===== src/rtl/sub_seq_ctrl.sv =====
// Multi-precision subtractor: streams WORDS x WIDTH-bit words, LS word first, through one narrow subtractor.
// Optional `zero` result flag is enabled by defining SUB_SEQ_ZERO_FLAG_EN.

module param_subtractor #(
    parameter int WIDTH = 8
) (
    input  logic [WIDTH-1:0] a,
    input  logic [WIDTH-1:0] b,
    output logic [WIDTH-1:0] diff,
    output logic             borrow
);
    assign {borrow, diff} = {1'b0, a} - {1'b0, b};
endmodule

module sub_seq_ctrl #(
    parameter int WIDTH = 8,
    parameter int WORDS = 4
) (
    input  logic                   clk,
    input  logic                   rst,
    input  logic                   start_valid,
    output logic                   start_ready,
    input  logic [WIDTH*WORDS-1:0] a,
    input  logic [WIDTH*WORDS-1:0] b,
    output logic                   res_valid,
    input  logic                   res_ready,
    output logic [WIDTH*WORDS-1:0] diff,
`ifdef SUB_SEQ_ZERO_FLAG_EN
    output logic                   zero,
`endif
    output logic                   borrow
);
    localparam int TOTAL = WIDTH * WORDS;
    localparam int IDX_W = (WORDS > 1) ? $clog2(WORDS) : 1;
    localparam logic [IDX_W-1:0] LAST_IDX = IDX_W'(WORDS - 1);

    typedef enum logic [1:0] {
        S_IDLE = 2'd0,
        S_RUN  = 2'd1,
        S_DONE = 2'd2
    } state_t;

    state_t            r_state;
    logic [TOTAL-1:0]  r_a;
    logic [TOTAL-1:0]  r_b;
    logic [IDX_W-1:0]  r_idx;
    logic              r_bin;
    logic [TOTAL-1:0]  r_diff;
    logic              r_borrow;
`ifdef SUB_SEQ_ZERO_FLAG_EN
    logic              r_or;
`endif

    logic [WIDTH-1:0]  w_aw;
    logic [WIDTH-1:0]  w_bw;
    logic [WIDTH-1:0]  w_sub_b;
    logic [WIDTH-1:0]  w_sub_diff;
    logic              w_sub_borrow;
    logic              w_bypass;
    logic [WIDTH-1:0]  w_dw;
    logic              w_bout;

    // Operands shift right each RUN cycle, so the current word is always the low slice.
    assign w_aw = r_a[WIDTH-1:0];
    assign w_bw = r_b[WIDTH-1:0];

    // Borrow-in is folded into the subtrahend; all-ones plus borrow would wrap, so it bypasses.
    assign w_bypass = r_bin & (&w_bw);
    assign w_sub_b  = w_bw + {{(WIDTH-1){1'b0}}, r_bin};

    param_subtractor #(.WIDTH(WIDTH)) u_sub (
        .a      (w_aw),
        .b      (w_sub_b),
        .diff   (w_sub_diff),
        .borrow (w_sub_borrow)
    );

    assign w_dw   = w_bypass ? w_aw : w_sub_diff;
    assign w_bout = w_bypass ? 1'b1 : w_sub_borrow;

    // NOTE: r_a/r_b are left out of reset on purpose; they are always loaded on accept before use.
    always_ff @(posedge clk) begin
        if (rst) begin
            r_state  <= S_IDLE;
            r_idx    <= '0;
            r_bin    <= 1'b0;
            r_diff   <= '0;
            r_borrow <= 1'b0;
`ifdef SUB_SEQ_ZERO_FLAG_EN
            r_or     <= 1'b0;
`endif
        end else begin
            case (r_state)
                S_IDLE: begin
                    if (start_valid) begin
                        r_a     <= a;
                        r_b     <= b;
                        r_idx   <= '0;
                        r_bin   <= 1'b0;
`ifdef SUB_SEQ_ZERO_FLAG_EN
                        r_or    <= 1'b0;
`endif
                        r_state <= S_RUN;
                    end
                end
                S_RUN: begin
                    r_diff[r_idx*WIDTH +: WIDTH] <= w_dw;
                    r_a   <= r_a >> WIDTH;
                    r_b   <= r_b >> WIDTH;
                    r_bin <= w_bout;
                    r_idx <= r_idx + IDX_W'(1);
`ifdef SUB_SEQ_ZERO_FLAG_EN
                    r_or  <= r_or | (|w_dw);
`endif
                    if (r_idx == LAST_IDX) begin
                        r_borrow <= w_bout;
                        r_state  <= S_DONE;
                    end
                end
                S_DONE: begin
                    if (res_ready) begin
                        r_state <= S_IDLE;
                    end
                end
                default: r_state <= S_IDLE;
            endcase
        end
    end

    assign start_ready = (r_state == S_IDLE);
    assign res_valid   = (r_state == S_DONE);
    assign diff        = r_diff;
    assign borrow      = r_borrow;
`ifdef SUB_SEQ_ZERO_FLAG_EN
    assign zero        = ~r_or;
`endif

endmodule


===== config.mk =====
export PLATFORM = asap7
export DESIGN_NAME = sub_seq_ctrl
export DESIGN_NICKNAME = d
export VERILOG_FILES = /design/src/rtl/sub_seq_ctrl.sv
export SDC_FILE = /design/constraint.sdc
export NUM_CORES = 1
export LEC_CHECK = 0
export BUFFER_PORTS_ARGS = -buffer_cell BUFx4_ASAP7_75t_R
export CORE_MARGIN = 1.5
export CORE_UTILIZATION = 40
export CORNER = BC
export CTS_BUF_LIST = BUFx8_ASAP7_75t_R
export DETAILED_ROUTE_END_ITERATION = 7
export PLACE_DENSITY = 0.71
export SLEW_MARGIN = 10
export SYNTH_ARGS = -nofsm -noshare
export SYNTH_HDL_FRONTEND = slang
export SYNTH_HIERARCHICAL = 1
export SYNTH_MINIMUM_KEEP_SIZE = 0
export SYNTH_SLANG_ARGS = --single-unit

===== constraint.sdc =====
# times in ps, capacitances in fF
create_clock -name clk -period 315 [get_ports clk]
set_input_delay 0 -clock clk [delete_from_list [all_inputs] [get_ports clk]]
set_output_delay 0 -clock clk [all_outputs]
set_load 1 [all_outputs]

==> results of run 1 <==
## path summary, 6_finish.rpt
path,depth (start not counted),slack (ps),startpoint,end
worst min register to register,1,36,r_b[10],r_b[10]
worst max-delay path,11,20,r_b[0],diff[7]
worst min-delay path,5,2,a[16],r_a[16]
worst max register to register,11,20,r_b[0],diff[7]
## state kept, by name, indices dropped and copies added (netlist names)
signal / cells
r_idx: 2
borrow: 1
r_a: 32
r_b: 32
r_state: 2
r_bin: 1
diff: 32
## report_power, final
group / internal [uW] / leakage, uW / total, uW / switching, uW
combinational: 256 / 0.0422 / 485 / 229
sequential: 579 / 0.0158 / 632 / 53.6
clock: 143 / 0.00181 / 325 / 182
## cells by family after synthesis
group | synth area share, %
AND/OR/NAND/NOR | 17.0
flip-flops | 39.2
XOR/XNOR | 4.08
AO/OA/AOI/OAI | 26.7
adder cells (fa/ha/maj) | 0.962
buffers and inverters | 12.0
## synth_stat cells (2+ instances only)
cell and instances:
BUFx4f 3, XNOR2x1 3, OR4x2 2, BUFx3 4
OAI21x1 10, AND3x1 18, DFFHQNx1 102, MAJx2 4
AOI21x1 55, OR4x1 10, AND2x2 10, XOR2x2 11
OAI22x1 2, INVx1 125, OA211x2 84, XNOR2x2 5
NAND2x1 37, OR3x1 53, BUFx2 36, INVx2 2
OA21x2 6, OR2x2 4, NOR2x1 3, AO21x1 18
## per-stage QoR
stage	utilization (%)	setup slack, ps	power (uW)	std cells
after floorplan	-	15.1	1030	617
after global placement	46.6	24.4	1100	782
after detailed placement	46.6	18.6	1110	782
after CTS	51.6	20.8	1450	895
after global routing	51.7	11.0	1490	897
final	51.7	19.9	1440	897
## area by class of cell
| type | count | share of cell area, % |
|---|---|---|
| clock buffer | 9 | 1.65 |
| clock inverter | 7 | 0.625 |
| inverter | 128 | 5.91 |
| timing repair buffer | 208 | 19.1 |
| sequential | 102 | 31.1 |
| tap | 100 | 3.05 |
| multi-input combinational | 343 | 38.6 |
## critical path: stages (launching register included)
cell	delay [ps]
DFFHQNx1	51
OR5x2	48
OR2x2	22
XOR2x2	26
INVx1	15
OA211x2	28
AOI21x1	13
AND2x2	18
AO211x2	19
INVx1	7
OAI21x1	13
OA211x2	24
## repair_timing
item	4_1_cts	5_1_grt
resized for setup	0	0
hold endpoints to repair	69	2
hold buffers	97	2
## per-layer routing
layer,global-route usage (%),vias to the layer above
M1,-,2394
M2,15.4,3113
M3,14.2,288
M4,2.40,61
M5,2.09,0
M6,0,0
M7,0,-
==> run metrics, run 1 <==
startpoint types=flip-flop; Pleak=0.0598 uW; Worst-path clk slew=16 ps; most frequent cells in the layout=INVx1 (125), DFFHQNx1 (102), BUFx4 (102); 1st-iter DRT viols=205; Slew Limit Headroom=53.9%; sum of negative setup slack=0 ps; Ports=103; Final ANT Viol Nets=0; MaxCap Viol Count=0; synth warn=33; placed instance area=86.3 um^2; Async SR Flop Fraction=0%; Top Layer Used=M5; DRT Pass-1 Iters=4; # port buffers=102; Initial Util=40.9%; largest net degree at the start of global routing=61; M4 wire length=127 um; Avg Inst Size Synth=0.123 um^2; Root Driver=BUFx8; share of cells above drive strength 1=45.0%; WL/cell=1.80 um; Layout area overhead=26.3%; ANT cells=0; register area share after synthesis=39.2%; pwr/cell area=15,100 nW/um^2; Sink Count=102; placer congestion estimate=0.533; total CTS buffers=9; Clock Skews=3.14 ps; FILL cells=914; Hold WC Path Type=input pin to flip-flop; top cells by area, synth=DFFHQNx1 (39%), OA211x2 (13%), AOI21x1 (8.5%); Post-CTS Setup Bufs=0; status=complete, no violations; vias in the first global route=5,605; final-report max-slew violation count=0; Die Width=16.8 um; Die H=16.8 um; Synth area leader=DFFHQNx1; synth unique cells=34; crit path max fanout=5; RSZ-0062 raised after global routing=no; mapped cell area=75.8 um^2; DIE AREA=281 um^2; final instance area=95.7 um^2; row count=50; Final HPWL DP=1150 um; fmax=3.39 GHz; Synth Register Bits=102; post-layout min period=295 ps; Clock Path Buffers=2; CP Class=flip-flop to flip-flop; Critical Path RT=349 ps; actual slew at the worst max-slew pin=148 ps; Clock Latency Late Sink=43 ps; Final Hold Viols=0; CTS tree=built; CTS HTree Levels=3; All-Layer GR Usage=7.02%; Synth top area share=39.2%; Placeable Area=185 um^2; Vias=5,856; Primary FF master, synth=DFFHQNx1; # setup viols final=0; Synth Net Count=686; final net count=861; crit share post-route=93.7%; CP Capture Type=flip-flop; Sequential Area=29.7 um^2; Routed Wire Length=1620 um; DRC errors left=0; WHS=1.82 ps; M2 WL=617 um; total grt overflow=0; cell count after synthesis=617; Data arrival, critical path=329 ps; DR WL M3=815 um; first-pass GRT wire length=2640 um; Max VDD drop=0.00458 V; commonest non-fill, non-tap cell in the layout=INVx1; DR vias/cell=6.53; area of the multi-input gates=37.0 um^2
Note: power is estimated with default switching activity, not from simulation.
==> run 2: changes to the inputs <==
PLACE_DENSITY = default   (was 0.71)
PLACE_DENSITY_LB_ADDON = 0.08   (was default)
==> run 2 against run 1 <==
Fmax is 0.66% higher. Power is 1.2% higher. Largest power group unchanged. Register-to-register slack better by 2 ps. Clock skew is 0.34 ps lower. Flip-flop and latch count stayed put. Highest routed layer unchanged. Largest cell class unchanged. Count of clock-buffer cells in the layout is 1 higher. Utilization is 0.16 points higher. Die area stayed put. Combinational power hardly changed.
==> run metrics, run 2 (synthesized netlist as in run 1, its figures left out) <==
Root Driver=BUFx8 (unchanged); row count=50 (unchanged); Critical Path RT=349 ps (about the same); placer congestion estimate=0.528 (was 0.533); vias in the first global route=5,562 (was 5,605); Comb pwr share=33.2% (was 33.6%); All-Layer GR Usage=7.18% (was 7.02%); Vias=5,860 (was 5,856); actual slew at the worst max-slew pin=154 ps (was 148 ps); pwr/cell area=15,200 nW/um^2 (was 15,100 nW/um^2); Hold WC Path Type=input pin to flip-flop (unchanged); Layout area overhead=26.7% (was 26.3%); # setup viols final=0 (unchanged); Placeable Area=185 um^2 (unchanged); Sink Count=102 (unchanged); CP peak stage delay=50 ps (was 51 ps); Clock Latency Late Sink=43 ps (about the same); RSZ-0062 raised after global routing=no (unchanged); most frequent cells in the layout=INVx1 (125), DFFHQNx1 (102), BUFx4 (102) (unchanged); WL/cell=1.85 um (was 1.80 um); Final Hold Viols=0 (unchanged); CP Class=flip-flop to flip-flop (unchanged); first-pass GRT wire length=2670 um (was 2640 um); post-layout min period=293 ps (was 295 ps); # port buffers=102 (unchanged); CTS HTree Levels=3 (unchanged); Worst-path clk slew=15 ps (was 16 ps); CTS Hold Bufs=98 (was 97); fmax=3.41 GHz (was 3.39 GHz); startpoint types=flip-flop (unchanged); Clock Path Buffers=2 (unchanged); Final HPWL DP=1180 um (was 1150 um); ANT cells=0 (unchanged); Data arrival, critical path=327 ps (was 329 ps); Initial Util=40.9% (unchanged); Power Internal=992 uW (was 979 uW); Slew Limit Headroom=52.0% (was 53.9%); DRC errors left=0 (unchanged); switching share of power=32.1% (was 32.2%); post-cts sizing count=0 (unchanged); MaxCap Viol Count=0 (unchanged); Clock Skews=2.79 ps (was 3.14 ps); Die H=16.8 um (unchanged); FILL cells=1,013 (was 914); largest net degree at the start of global routing=61 (unchanged); Pleak=0.0599 uW (was 0.0598 uW); CP max-delay cell=DFFHQNx1 (unchanged); Ports=103 (unchanged); Max VDD drop=0.00395 V (was 0.00458 V); 1st-iter DRT viols=177 (was 205); R2R Setup Slk=22 ps (was 20 ps); CP bufs+invs=2 (unchanged); Cell Chain, Critical Path=OR5x2 > OR2x2 > XOR2x2 > INVx1 > OA211x2 > AOI21x1 > AND2x2 > AO211x2 > INVx1 > OAI21x1 > OA211x2 (unchanged); Final ANT Viol Nets=0 (unchanged); total CTS buffers=9 (unchanged); final worst slack=21.9 ps (was 19.9 ps); sum of negative setup slack=0 ps (unchanged); status=complete, no violations (unchanged); Routed Wire Length=1660 um (was 1620 um); final-report max-slew violation count=0 (unchanged); final net count=860 (was 861); commonest non-fill, non-tap cell in the layout=INVx1 (unchanged); crit share post-route=93.1% (was 93.7%); sw power=468 uW (was 464 uW); total grt overflow=0 (unchanged); CP delay by family, top=compound AO/OA/AOI/OAI gates (unchanged); crit path max fanout=5 (unchanged); Sequential Power Share=43.3% (was 43.8%); Post-CTS Setup Bufs=0 (unchanged); DRT Pass-1 Iters=4 (unchanged); dpl ws=19.7 ps (was 18.6 ps); CP Capture Type=flip-flop (unchanged); Die Width=16.8 um (unchanged); share of cells above drive strength 1=45.0% (about the same); CTS tree=built (unchanged); DIE AREA=281 um^2 (unchanged); DR vias/cell=6.54 (was 6.53); Clk pwr share=23.5% (was 22.5%)
run 2: layer usage:
layer	vias up	part of all wire, %	GRT usage (%)	routed length [um]
M1	2393	-	-	-
M2	3099	43	16.7	709
M3	287	46	13.4	756
M4	81	6.3	1.98	104
M5	0	5.3	3.08	88
M6	0	0	0	0
M7	-	0	0	0
run 2: final timing paths:
kind         startpoint        to  depth (start not counted)
min               b[12]   r_b[12]                          5
max              r_b[0]  diff[15]                         11
min reg2reg     r_b[13]   r_b[13]                          1
max reg2reg      r_b[0]  diff[15]                         11
run 2: layout make-up:
cell class / count / area (um^2) / area share (%)
clock inverter: 6 / 0.758 / 0.790
multi-input combinational: 343 / 37.0 / 38.5
sequential: 102 / 29.7 / 31.0
tap: 100 / 2.92 / 3.04
inverter: 128 / 5.66 / 5.89
timing repair buffer: 207 / 18.2 / 19.0
clock buffer: 10 / 1.75 / 1.82
run 2: per-stage QoR:
stage / hold slack, ps / cells / utilization [%] / power (uW) / area [um^2]
floorplan: -5.27 / 617 / - / 1030 / 75.8
global placement: 15.9 / 780 / 46.6 / 1110 / 86.2
detailed placement: 16.0 / 780 / 46.6 / 1110 / 86.2
CTS: 0.0658 / 894 / 51.8 / 1470 / 95.9
global route: 0.236 / 896 / 51.9 / 1510 / 96.0
finish: 0.986 / 896 / 51.9 / 1460 / 96.0
run 2: power by group through the flow:
stage | sequential, uW | clock (uW) | combinational (uW)
after floorplan | 642 | 0 | 384
after global placement | 648 | 0 | 457
after detailed placement | 649 | 0 | 460
after CTS | 634 | 347 | 487
after global routing | 637 | 360 | 509
final | 633 | 343 | 485
run 2: tightest hold or removal path: stages:
cell     delay, ps
BUFx2           10
BUFx4           17
INVx1            5
OA211x2         18
AOI21x1          5
==> run 3: changes to the inputs <==
CORE_ASPECT_RATIO = 1.2   (was default)
==> run 3 against run 2 <==
Hold slack lost 0.35 ps. Power shrank 0.25%. Wire length shrank 1.1%. Sequential power is essentially flat. Critical path depth is the same. Critical path type unchanged. Critical endpoint is now diff[31]. Largest power group unchanged.
==> run metrics, run 3 (synthesized netlist as in run 1, its figures left out) <==
status=complete, no violations (unchanged); final net count=851 (was 860); Clock Path Buffers=2 (unchanged); vias in the first global route=5,610 (was 5,562); Die H=18.1 um (was 16.8 um); row count=55 (was 50); Pleak=0.0594 uW (was 0.0599 uW); total CTS buffers=9 (unchanged); # setup viols final=0 (unchanged); startpoint types=flip-flop (unchanged); Max VDD drop=0.00352 V (was 0.00395 V); Routed Wire Length=1640 um (was 1660 um); CP delay by family, top=compound AO/OA/AOI/OAI gates (unchanged); CP Capture Type=flip-flop (unchanged); 1st-iter DRT viols=104 (was 177); sum of negative setup slack=0 ps (unchanged); fmax=3.43 GHz (was 3.41 GHz); CP peak stage delay=51 ps (was 50 ps); RSZ-0062 raised after global routing=no (unchanged); Final Hold Viols=0 (unchanged); R2R Setup Slk=23 ps (was 22 ps); Sequential Power Share=43.5% (was 43.3%); FF-to-FF Start=r_b[0] (unchanged); # port buffers=102 (unchanged); Hold WC Path Type=input pin to flip-flop (unchanged); MaxCap Viol Count=0 (unchanged); Hold Path Origin=a[3] (was b[12]); Critical Path RT=349 ps (about the same); Final ANT Viol Nets=0 (unchanged); first-pass GRT wire length=2670 um (about the same); commonest non-fill, non-tap cell in the layout=INVx1 (unchanged); DIE AREA=281 um^2 (about the same); CTS HTree Levels=3 (unchanged); DRT Pass-1 Iters=4 (unchanged); Root Driver=BUFx8 (unchanged); crit path max fanout=5 (unchanged); CTS tree=built (unchanged); Die Width=15.6 um (was 16.8 um); actual slew at the worst max-slew pin=167 ps (was 154 ps); Sink Count=102 (unchanged); Placeable Area=186 um^2 (was 185 um^2); Worst-path clk slew=16 ps (was 15 ps); most frequent cells in the layout=INVx1 (126), DFFHQNx1 (102), BUFx4 (102) (was INVx1 (125), DFFHQNx1 (102), BUFx4 (102)); Ports=103 (unchanged); Layout area overhead=25.9% (was 26.7%); Power Internal=1000 uW (was 992 uW); WL/cell=1.83 um (was 1.85 um); ANT cells=0 (unchanged); total grt overflow=0 (unchanged); Slew Limit Headroom=47.8% (was 52.0%); post-layout min period=292 ps (was 293 ps); CP bufs+invs=2 (unchanged); WHS=0.634 ps (was 0.986 ps); Clk pwr share=23.6% (was 23.5%); Comb pwr share=32.9% (was 33.2%); Hold Path End=r_a[3] (was r_b[12]); Final HPWL DP=1170 um (was 1180 um); crit share post-route=92.6% (was 93.1%); All-Layer GR Usage=7.22% (was 7.18%); Cell Chain, Critical Path=OR5x2 > OR2x2 > XOR2x2 > INVx1 > OA211x2 > AOI21x1 > AND2x2 > AO211x2 > INVx1 > OAI21x1 > OA211x2 (unchanged); Clock Latency Late Sink=43 ps (about the same); Initial Util=40.7% (was 40.9%); pwr/cell area=15,300 nW/um^2 (was 15,200 nW/um^2); largest net degree at the start of global routing=66 (was 61); CP Class=flip-flop to flip-flop (unchanged); Clock Skews=2.82 ps (was 2.79 ps); Hold Path Stages=5 (unchanged); sw power=456 uW (was 468 uW); reg-to-reg endpoint=diff[31] (was diff[15]); Vias=5,684 (was 5,860); switching share of power=31.3% (was 32.1%); DRC errors left=0 (unchanged); R2R depth=11 (unchanged); CP max-delay cell=DFFHQNx1 (unchanged); final-report max-slew violation count=0 (unchanged); Data arrival, critical path=326 ps (was 327 ps); share of cells above drive strength 1=44.2% (was 45.0%); DR vias/cell=6.34 (was 6.54); placer congestion estimate=0.523 (was 0.528)
[run 3: cell count changes in the layout (fill, tap and decap cells not counted), sizes merged]
| cell | delta |
|---|---|
| BUF | -8 |
| CKINVDC | -1 |
[run 3: how the worst max path moves through the flow]
stage                     to  cells after the start  slack (ps)    from
detailed placement   diff[7]                     11          19  r_b[0]
global placement     diff[7]                     11          24  r_b[0]
finish              diff[31]                     11          23  r_b[0]
floorplan           diff[31]                     12          15  r_b[0]
CTS                 diff[31]                     11          22  r_b[0]
global route         diff[7]                     11          14   r_bin
[run 3: worst min-delay path, delay by kind of cell]
kind	cells	cell delay [ps]
compound gates	2	24
buf+inv	3	32
[run 3: area by class of cell]
class / count / area, um^2
fillers: 999 / 90.6
multi-input cells: 343 / 37.0
flip-flops and latches: 102 / 29.7
repair buffers: 198 / 17.5
inverters: 128 / 5.66
well taps: 110 / 3.21
clock buffers: 11 / 1.92
clock inverters: 5 / 0.408
[run 3: per-layer routing]
| metal | global-route usage (%) | vias up | wire [um] |
|---|---|---|---|
| M7 | 0 | - | 0 |
| M6 | 0 | 0 | 0 |
| M5 | 2.30 | 0 | 61 |
| M4 | 2.16 | 60 | 96 |
| M3 | 15.1 | 223 | 821 |
| M2 | 15.4 | 3027 | 661 |
| M1 | - | 2374 | - |
[run 3: timing repair]
item,in CTS,in global routing
endpoints found under the hold margin,68,1
hold buffers,90,1
gates resized for setup,0,0
setup buffers,0,0
[run 3: power by group through the flow]
| stage | registers (uW) | clock network [uW] | logic, uW |
|---|---|---|---|
| 2_1_floorplan | 642 | 0 | 384 |
| 3_5_place_dp | 649 | 0 | 459 |
| 6_report | 633 | 344 | 479 |
| 4_1_cts | 634 | 349 | 483 |
| 5_1_grt | 637 | 362 | 506 |
| 3_3_place_gp | 649 | 0 | 456 |
[run 3: metrics by stage]
step | total power (uW) | worst slack, ps | cells | instance area (um^2) | utilization, %
after global placement | 1100 | 23.9 | 790 | 86.4 | 46.5
final | 1460 | 23.2 | 897 | 95.4 | 51.3
after global routing | 1500 | 13.7 | 897 | 95.4 | 51.3
after detailed placement | 1110 | 18.6 | 790 | 86.4 | 46.5
after floorplan | 1030 | 15.1 | 617 | 75.8 | -
after CTS | 1470 | 22.4 | 896 | 95.3 | 51.2
